$ cat src/rtl/dmem_access_ctrl.sv
// ---------------------------------------------------------------------------
// dmem_access_ctrl
//
// Sequences loads and stores from the MEM stage onto a byte-enabled
// synchronous data memory (read data valid one cycle after its address).
// A word or halfword access that crosses a word boundary is either split
// into two aligned accesses and merged, or rejected with misalign_err,
// depending on the build option below.
//
// Build option:
//   DMEM_MISALIGN_SPLIT_EN  defined   : boundary-crossing accesses are split.
//                           undefined : they are rejected in one cycle with
//                                       misalign_err=1 and no memory access.
//
// Parameters:
//   DMEM_AW       data memory word-address width
//
// Ports:
//   clk, rst      clock, asynchronous active-high reset
//   req_valid     MEM stage presents a request
//   req_ready     controller idle and able to accept
//   req_is_load   request is a load
//   req_is_store  request is a store
//   req_alucode   LB/LBU/LH/LHU/LW/SB/SH/SW operation code
//   req_addr      byte address
//   req_wdata     right-aligned store data
//   resp_valid    one-cycle completion pulse
//   resp_rdata    extended load data (0 for stores and rejected accesses)
//   misalign_err  pulses with resp_valid when an access is rejected
//   mem_addr      word address to the data memory
//   mem_we        byte write enables
//   mem_wdata     lane-shifted write data
//   mem_rdata     read data from the data memory
// ---------------------------------------------------------------------------
module dmem_access_ctrl #(
    parameter int DMEM_AW = 14
) (
    input  logic               clk,
    input  logic               rst,
    input  logic               req_valid,
    output logic               req_ready,
    input  logic               req_is_load,
    input  logic               req_is_store,
    input  logic [5:0]         req_alucode,
    input  logic [31:0]        req_addr,
    input  logic [31:0]        req_wdata,
    output logic               resp_valid,
    output logic [31:0]        resp_rdata,
    output logic               misalign_err,
    output logic [DMEM_AW-1:0] mem_addr,
    output logic [3:0]         mem_we,
    output logic [31:0]        mem_wdata,
    input  logic [31:0]        mem_rdata
);

    localparam logic       ENABLE  = 1'b1;
    localparam logic [5:0] ALU_LB  = 6'd18;
    localparam logic [5:0] ALU_LH  = 6'd19;
    localparam logic [5:0] ALU_LW  = 6'd20;
    localparam logic [5:0] ALU_LBU = 6'd21;
    localparam logic [5:0] ALU_LHU = 6'd22;
    localparam logic [5:0] ALU_SB  = 6'd23;
    localparam logic [5:0] ALU_SH  = 6'd24;
    localparam logic [5:0] ALU_SW  = 6'd25;

    localparam logic [DMEM_AW-1:0] A_ONE = 1;

`ifdef DMEM_MISALIGN_SPLIT_EN
    localparam logic SPLIT_EN = 1'b1;
`else
    localparam logic SPLIT_EN = 1'b0;
`endif

    typedef enum logic [2:0] {
        S_IDLE,
        S_ISSUE0,
        S_ISSUE1,
        S_CAPTURE,
        S_RESP
    } state_t;

    // Merge the two captured words, align the addressed bytes to bit 0 and
    // extend according to the load type.
    function automatic logic [31:0] f_load_result(
        input logic [5:0]  alu,
        input logic [1:0]  off,
        input logic [31:0] hi,
        input logic [31:0] lo
    );
        logic [31:0] w;
        w = 32'({hi, lo} >> {off, 3'b000});
        case (alu)
            ALU_LB:  f_load_result = {{24{w[7]}}, w[7:0]};
            ALU_LBU: f_load_result = {24'd0, w[7:0]};
            ALU_LH:  f_load_result = {{16{w[15]}}, w[15:0]};
            ALU_LHU: f_load_result = {16'd0, w[15:0]};
            default: f_load_result = w;
        endcase
    endfunction

    state_t               r_state;
    state_t               w_state_nx;

    logic [DMEM_AW-1:0]   r_mem_addr;
    logic [3:0]           r_mem_we;
    logic [31:0]          r_mem_wdata;
    logic                 r_resp_valid;
    logic [31:0]          r_resp_rdata;
    logic                 r_misalign;

    logic [DMEM_AW-1:0]   w_addr_nx;
    logic [3:0]           w_we_nx;
    logic [31:0]          w_wdata_nx;
    logic                 w_resp_valid_nx;
    logic [31:0]          w_rdata_nx;
    logic                 w_misalign_nx;

    // Request fields captured at accept; only meaningful while busy.
    logic [5:0]           r_alu;
    logic [1:0]           r_off;
    logic [DMEM_AW-1:0]   r_word_a;
    logic                 r_is_load;
    logic                 r_split;
    logic [3:0]           r_we_hi;
    logic [31:0]          r_wdata_hi;
    logic [31:0]          r_lo;

    // Request decode
    logic                 w_ld_code;
    logic                 w_st_code;
    logic                 w_half;
    logic                 w_word;
    logic                 w_ld_ok;
    logic                 w_st_ok;
    logic                 w_accept;
    logic                 w_split;
    logic [1:0]           w_off;
    logic [DMEM_AW-1:0]   w_word_a;
    logic [3:0]           w_mask;
    logic [7:0]           w_m8;
    logic [63:0]          w_w64;
    logic                 w_addr_unused;

    assign w_off     = req_addr[1:0];
    assign w_word_a  = req_addr[DMEM_AW+1:2];
    // Byte address bits above the memory size are ignored.
    assign w_addr_unused = ^req_addr[31:DMEM_AW+2];

    assign w_ld_code = (req_alucode == ALU_LB)  || (req_alucode == ALU_LBU) ||
                       (req_alucode == ALU_LH)  || (req_alucode == ALU_LHU) ||
                       (req_alucode == ALU_LW);
    assign w_st_code = (req_alucode == ALU_SB)  || (req_alucode == ALU_SH) ||
                       (req_alucode == ALU_SW);
    assign w_half    = (req_alucode == ALU_LH)  || (req_alucode == ALU_LHU) ||
                       (req_alucode == ALU_SH);
    assign w_word    = (req_alucode == ALU_LW)  || (req_alucode == ALU_SW);

    assign w_ld_ok   = (req_is_load == ENABLE) && (req_is_store != ENABLE) && w_ld_code;
    assign w_st_ok   = (req_is_store == ENABLE) && (req_is_load != ENABLE) && w_st_code;
    assign w_accept  = req_valid && (w_ld_ok || w_st_ok);

    assign w_split   = (w_half && (w_off == 2'd3)) || (w_word && (w_off != 2'd0));
    assign w_mask    = w_word ? 4'b1111 : (w_half ? 4'b0011 : 4'b0001);
    // Low nibble/word serve the first access, high nibble/word the second.
    assign w_m8      = {4'b0000, w_mask} << w_off;
    assign w_w64     = {32'd0, req_wdata} << {w_off, 3'b000};

    always_comb begin
        w_state_nx      = r_state;
        w_addr_nx       = r_mem_addr;
        w_we_nx         = 4'b0000;
        w_wdata_nx      = r_mem_wdata;
        w_resp_valid_nx = 1'b0;
        w_rdata_nx      = r_resp_rdata;
        w_misalign_nx   = 1'b0;
        case (r_state)
            S_IDLE: begin
                if (w_accept) begin
                    if (w_split && !SPLIT_EN) begin
                        // Rejected: answer next cycle, memory untouched.
                        w_state_nx      = S_RESP;
                        w_resp_valid_nx = 1'b1;
                        w_rdata_nx      = 32'd0;
                        w_misalign_nx   = 1'b1;
                    end else begin
                        w_state_nx = S_ISSUE0;
                        w_addr_nx  = w_word_a;
                        if (w_st_ok) begin
                            w_we_nx    = w_m8[3:0];
                            w_wdata_nx = w_w64[31:0];
                        end
                    end
                end
            end
            S_ISSUE0: begin
                if (r_split) begin
                    w_state_nx = S_ISSUE1;
                    w_addr_nx  = r_word_a + A_ONE;
                    if (!r_is_load) begin
                        w_we_nx    = r_we_hi;
                        w_wdata_nx = r_wdata_hi;
                    end
                end else if (r_is_load) begin
                    w_state_nx = S_CAPTURE;
                end else begin
                    w_state_nx      = S_RESP;
                    w_resp_valid_nx = 1'b1;
                    w_rdata_nx      = 32'd0;
                end
            end
            S_ISSUE1: begin
                if (r_is_load) begin
                    w_state_nx = S_CAPTURE;
                end else begin
                    w_state_nx      = S_RESP;
                    w_resp_valid_nx = 1'b1;
                    w_rdata_nx      = 32'd0;
                end
            end
            S_CAPTURE: begin
                // mem_rdata now holds the last issued word (the only word for
                // an aligned load, the upper word for a split one).
                w_state_nx      = S_RESP;
                w_resp_valid_nx = 1'b1;
                w_rdata_nx      = f_load_result(r_alu, r_off,
                                                r_split ? mem_rdata : 32'd0,
                                                r_split ? r_lo : mem_rdata);
            end
            S_RESP: begin
                w_state_nx = S_IDLE;
            end
            default: begin
                w_state_nx = S_IDLE;
            end
        endcase
    end

    always_ff @(posedge clk or posedge rst) begin
        if (rst) begin
            r_state      <= S_IDLE;
            r_mem_addr   <= '0;
            r_mem_we     <= 4'b0000;
            r_mem_wdata  <= 32'd0;
            r_resp_valid <= 1'b0;
            r_resp_rdata <= 32'd0;
            r_misalign   <= 1'b0;
        end else begin
            r_state      <= w_state_nx;
            r_mem_addr   <= w_addr_nx;
            r_mem_we     <= w_we_nx;
            r_mem_wdata  <= w_wdata_nx;
            r_resp_valid <= w_resp_valid_nx;
            r_resp_rdata <= w_rdata_nx;
            r_misalign   <= w_misalign_nx;
        end
    end

    always_ff @(posedge clk) begin
        if ((r_state == S_IDLE) && w_accept) begin
            r_alu      <= req_alucode;
            r_off      <= w_off;
            r_word_a   <= w_word_a;
            r_is_load  <= w_ld_ok;
            r_split    <= w_split;
            r_we_hi    <= w_m8[7:4];
            r_wdata_hi <= w_w64[63:32];
        end
        // First word of a split load arrives while the second is issued.
        if (r_state == S_ISSUE1) begin
            r_lo <= mem_rdata;
        end
    end

    assign req_ready    = (r_state == S_IDLE);
    assign resp_valid   = r_resp_valid;
    assign resp_rdata   = r_resp_rdata;
    assign misalign_err = r_misalign;
    assign mem_addr     = r_mem_addr;
    assign mem_we       = r_mem_we;
    assign mem_wdata    = r_mem_wdata;

endmodule

$ cat config.mk
export PLATFORM = asap7
export DESIGN_NAME = dmem_access_ctrl
export DESIGN_NICKNAME = d
export VERILOG_FILES = /design/src/rtl/dmem_access_ctrl.sv
export SDC_FILE = /design/constraint.sdc
export NUM_CORES = 1
export LEC_CHECK = 0
export BUFFER_PORTS_ARGS = -buffer_cell BUFx2_ASAP7_75t_R
export CAP_MARGIN = 20
export CORE_MARGIN = 2
export CORE_UTILIZATION = 45
export CORNER = BC
export CTS_BUF_LIST = BUFx2_ASAP7_75t_R BUFx4_ASAP7_75t_R BUFx8_ASAP7_75t_R
export CTS_CLUSTER_DIAMETER = 5
export DETAILED_ROUTE_END_ITERATION = 8
export GPL_TIMING_DRIVEN = 0
export PLACE_DENSITY = 0.73
export SETUP_SLACK_MARGIN = 15.0
export SLEW_MARGIN = 0
export SYNTH_ARGS = -nofsm -noshare
export SYNTH_HDL_FRONTEND = slang
export SYNTH_SLANG_ARGS = --single-unit
$ cat constraint.sdc
# times in ps, capacitances in fF
create_clock -name clk -period 260 [get_ports clk]
set_clock_uncertainty 5 [all_clocks]
set_input_delay 39 -clock clk [delete_from_list [all_inputs] [get_ports clk]]
set_output_delay 39 -clock clk [all_outputs]
set_load 0.5 [all_outputs]
==> results of run 1 <==
synthesized netlist by cell type:
cell and instances:
AO21x1 190, INVx1 140, DFFASRHQNx1 87, DFFHQNx1 82
NOR2x1 72, BUFx2 66, AND2x2 62, OA211x2 55
NAND2x1 54, AOI21x1 53, AND3x1 50, OA21x2 47
AO22x1 35, AO221x1 17, OR3x1 15, AO22x2 14
OAI21x1 13, AOI22x1 9, BUFx3 8, BUFx6f 6
OR2x2 5, XNOR2x2 5, OR4x1 4, BUFx4f 3
AND5x1 2, AO21x2 2, AND4x1 1, AO32x1 1
NAND2x2 1, OR4x2 1, TIEHIx1 1, XNOR2x1 1
XOR2x2 1
flip-flops by register name, indices dropped and copies added, names as in the netlist:
name and cells:
mem_wdata 32, r_lo 32, resp_rdata 32, r_wdata_hi 24, mem_addr 14, r_word_a 14
r_alu 6, mem_we 4, r_state 3, r_off 2, r_we_hi 2, misalign_err 1
r_is_load 1, r_split 1, resp_valid 1
logic make-up (layout without fill, tap and decap cells):
family                 after synthesis  count (layout)  share of synthesized area [%]
AO/OA/AOI/OAI                      436             436                           32.9
AND/OR/NAND/NOR                    267             267                           16.7
buffers and inverters              223             563                           9.13
flip-flops                         169             169                           40.4
XOR/XNOR                             7               7                          0.808
other                                1              87                         0.0311
power breakdown:
part | internal [mW] | switching, mW
registers | 1.51 | 0.252
logic | 0.975 | 0.869
clock network | 0.330 | 0.412
total | 2.81 | 1.53
critical path, cell delays in order (launching register included):
cell,delay [ps]
DFFASRHQNx1,58
NAND2x2,26
NOR2x2,22
AO21x1,23
OAI21x1,11
AOI21x1,7
OR3x2,32
BUFx3,23
AO22x2,20
stage by stage:
stage,setup slack [ps],instances,power [mW],instance area [µm²]
after detailed placement,1.08,1494,3.55,162
final,21.2,1657,4.34,177
after CTS,15.3,1644,4.33,175
after floorplan,20.4,1189,3.14,145
after global placement,-8.68,1492,3.54,161
after global routing,15.1,1657,4.49,177
layer usage:
| metal | GRT usage [%] | up-vias | wire length [µm] |
|---|---|---|---|
| M5 | 3.01 | 2 | 167 |
| M4 | 3.23 | 145 | 445 |
| M7 | 0 | - | 0 |
| M6 | 0 | 0 | 0 |
| M2 | 22.6 | 6218 | 1470 |
| M3 | 18.4 | 819 | 1770 |
| M1 | - | 4501 | - |
path summary, 6_finish.rpt:
check	startpoint	endpoint	slack, ps
min in group clk	req_wdata[1]	mem_wdata[1]	5
hold / removal	rst	resp_rdata[19]	4
setup / recovery	r_state[1]	resp_rdata[17]	21
setup reg to reg	r_state[1]	resp_rdata[17]	21
max in group asynchronous	rst	mem_wdata[22]	154
hold reg to reg	r_alu[5]	r_alu[5]	33
repair_timing:
item                                   CTS  global route
setup endpoints to repair               68            64
hold buffers                           111             5
gates cloned                             0             1
gates resized for setup                  6            14
setup buffers                            7             7
pin swaps                                1             1
endpoints found under the hold margin   71             5
cell type report:
class,instances,share of cell area [%]
multi-input combinational,710,40.2
sequential,169,32.2
timing repair buffer,308,13.2
buffer,83,3.94
inverter,140,3.48
tie,87,2.15
tap,128,2.11
clock buffer,17,1.64
clock inverter,15,1.04
==> metrics.txt, run 1 <==
I/O Pins=192; clk buf depth=2; initial DRC count=308; Die Height=21.7 µm; core occupancy in the finished layout=58.1%; WL/cell=2.33 µm; CP arrival=289 ps; most common cell after layout, fill and taps aside=BUFx2; synthesis-stage register bit count=169; period utilization=91.8%; fmax=4190 MHz; PwrDens=24600 mW/mm²; Sink Count=169; dpl hpwl=3.02 mm; Setup CP Type=register to register; VDD IR max=6.06 mV; post-synthesis sequential area ratio=40.4%; Root Buffer=BUFx4; run status=completed; clk slew on worst S/H paths=18 ps; ratio of cells with drive above 1 in the final layout=40.8%; leakage power=107 nW; Initial Util=46.3%; cell area after synthesis=141 µm²; FF/Latch Area=56.9 µm²; Startpoint Class=register; total negative slack=0 ps; Max Cap Viol=0; filler instances=1663; core area=304 µm²; Final ANT Viol Nets=0; total CTS buffers=17; gr usage total=9.65%; largest net degree at the start of global routing=40; Worst Path Max Fanout=10; PortBufs=175; first-pass GRT wire length=5.82 mm; Final Critical Period=239 ps; DRC=0; grt ovf=0; Vias/cell=7.05; top cells by area, synth=DFFASRHQNx1, DFFHQNx1, AO21x1, OA211x2, NOR2x1; post-synth cell types=33; R2R cell count=8; most frequent cells in the layout=BUFx2, AO21x1, INVx1; nets@finish=1623; Die W=21.7 µm; Final Hold Viols=0; Slew HR=72.5%; Synth area leader=DFFASRHQNx1; TritonRoute pass-1 iters=4; H-tree levels=4; routability cong.=0.631; Yosys warnings=1; area occupied by multi-input gates=71.1 µm²; Synth top area share=23.4%; worst min path class=input port to async pin; synthesized area per cell=0.128 µm²; Max Slew Vio Count=0; Routed WL=3.86 mm; ANT cells=0; worst slew pin tran=88.1 ps; TritonCTS clock tree=done; area growth from synthesis to layout=25.6%; Final setup viols=0; hold slack final=3.80 ps; CP Capture Type=register; Gate Count Post-Synth=1103; vias in the first global route=10500; DIE AREA=470 µm²; clock latency on the worst-skew pair=62 ps; Critical Path RT=310 ps; RSZ-0062 raised after global routing=false; # rows=64; Via Count=11700
Power figures use the tool's default switching activity.
==> inputs of run 2 (changes only) <==
- PLACE_DENSITY: 0.73 -> 0.65
==> metrics.txt, run 2 (synthesis results as in run 1) <==
run status=completed (unchanged); combinational fraction of design power=42.1% (was 42.4%); WL/cell=2.40 µm (was 2.33 µm); largest net degree at the start of global routing=41 (was 40); Startpoint Class=register (unchanged); Routed WL=3.92 mm (was 3.86 mm); VDD IR max=6.31 mV (was 6.06 mV); hold slack final=2.43 ps (was 3.80 ps); Die W=21.7 µm (unchanged); most common cell after layout, fill and taps aside=BUFx2 (unchanged); # rows=64 (unchanged); most frequent cells in the layout=BUFx2, AO21x1, INVx1 (unchanged); Vias/cell=7.19 (was 7.05); PwrDens=25000 mW/mm² (was 24600 mW/mm²); Max Slew Vio Count=0 (unchanged); Slew HR=76.3% (was 72.5%); Final setup viols=0 (unchanged); Die Height=21.7 µm (unchanged); power share of the sequential group=40.3% (was 40.5%); clk slew on worst S/H paths=16 ps (was 18 ps); H-tree levels=4 (unchanged); ratio of cells with drive above 1 in the final layout=40.1% (was 40.8%); Psw=1.52 mW (was 1.53 mW); Final ANT Viol Nets=0 (unchanged); Initial Util=46.3% (unchanged); RSZ-0062 raised after global routing=true (was false); Clk pwr share=17.6% (was 17.1%); worst slew pin tran=75.9 ps (was 88.1 ps); first-pass GRT wire length=5.86 mm (was 5.82 mm); Via Count=11800 (was 11700); grt ovf=0 (unchanged); vias in the first global route=10600 (was 10500); leakage power=105 nW (was 107 nW); Final Critical Period=241 ps (was 239 ps); Worst Path Max Fanout=10 (unchanged); total CTS buffers=17 (unchanged); core area=304 µm² (unchanged); core occupancy in the finished layout=57.5% (was 58.1%); Sw Share=34.9% (was 35.3%); Non-Filler Instances=1638 (was 1657); clk buf depth=2 (unchanged); period utilization=92.9% (was 91.8%); CP Capture Type=register (unchanged); Sink Count=169 (unchanged); DRC=0 (unchanged); fmax=4140 MHz (was 4190 MHz); ANT cells=0 (unchanged); Critical Path RT=300 ps (was 310 ps); Final Hold Viols=0 (unchanged); nets@finish=1604 (was 1623); Max Cap Viol=0 (unchanged); dpl hpwl=3.10 mm (was 3.02 mm); TritonCTS clock tree=done (unchanged); initial DRC count=301 (was 308); worst min path class=input port to register (was input port to async pin); DIE AREA=470 µm² (unchanged); clock latency on the worst-skew pair=61 ps (was 62 ps); DP Cell Count=1494 (unchanged); area growth from synthesis to layout=24.3% (was 25.6%); cell-internal power=2.85 mW (was 2.81 mW); TritonRoute pass-1 iters=4 (unchanged); total power=4.37 mW (was 4.34 mW); total negative slack=0 ps (unchanged); Root Buffer=BUFx4 (unchanged); CP arrival=282 ps (was 289 ps); gr usage total=9.70% (was 9.65%); routability cong.=0.606 (was 0.631); I/O Pins=192 (unchanged); PortBufs=175 (unchanged); Setup CP Type=register to register (unchanged)
## run 2: through the flow
stage | cell area [µm²] | setup slack, ps
floorplan | 145 | 20.4
global placement | 161 | -11.2
detailed placement | 162 | -0.312
CTS | 174 | 18.5
global route | 175 | 13.2
finish | 175 | 18.5
## run 2: final cells by class
class                   instances  area (µm²)
clock inverters                12        1.08
fillers                      1755         129
plain buffers                  83        6.91
flip-flops and latches        169        56.9
clock buffers                  20        3.43
repair buffers                289        21.8
inverters                     140        6.15
tie cells                      87        3.81
well taps                     128        3.73
multi-input cells             710        71.1
## run 2: path summary, 6_finish.rpt
kind,start,to,slack (ps),cells past startpoint
max reg2reg,r_state[0],mem_wdata[12],19,9
max,r_state[0],mem_wdata[12],19,9
min in group asynchronous,rst,resp_rdata[18],6,4
max in group asynchronous,rst,mem_addr[12],179,5
min reg2reg,r_alu[5],r_alu[5],33,1
min,mem_rdata[13],r_lo[13],2,3
## run 2: repair_timing
item / CTS / global route
gates cloned: 1 / 0
pin swaps: 1 / 0
hold endpoints to repair: 69 / 8
resized for setup: 7 / 7
setup endpoints to repair: 51 / 52
hold buffers: 92 / 8
setup buffers: 5 / 6
## run 2: layer usage
metal	track usage [%]	vias up	wire (µm)
M2	24.2	6392	1640
M3	18.1	792	1730
M4	2.75	133	408
M7	0	-	0
M1	-	4463	-
M6	0	0	0
M5	2.42	2	143
## run 2: power by group through the flow
stage / logic, mW / clock network, mW / registers (mW)
after floorplan: 1.37 / 0 / 1.77
after global placement: 1.75 / 0 / 1.79
after detailed placement: 1.76 / 0 / 1.79
after CTS: 1.82 / 0.773 / 1.76
after global routing: 1.93 / 0.801 / 1.78
final: 1.84 / 0.769 / 1.76
## run 2: critical path, cell delays in order, from the launching register on
cell	delay, ps
DFFASRHQNx1	42
BUFx4f	21
AND3x1	16
BUFx2	18
OA211x2	30
AO22x2	22
BUFx4f	21
BUFx4f	20
AND3x1	16
AOI21x1	9
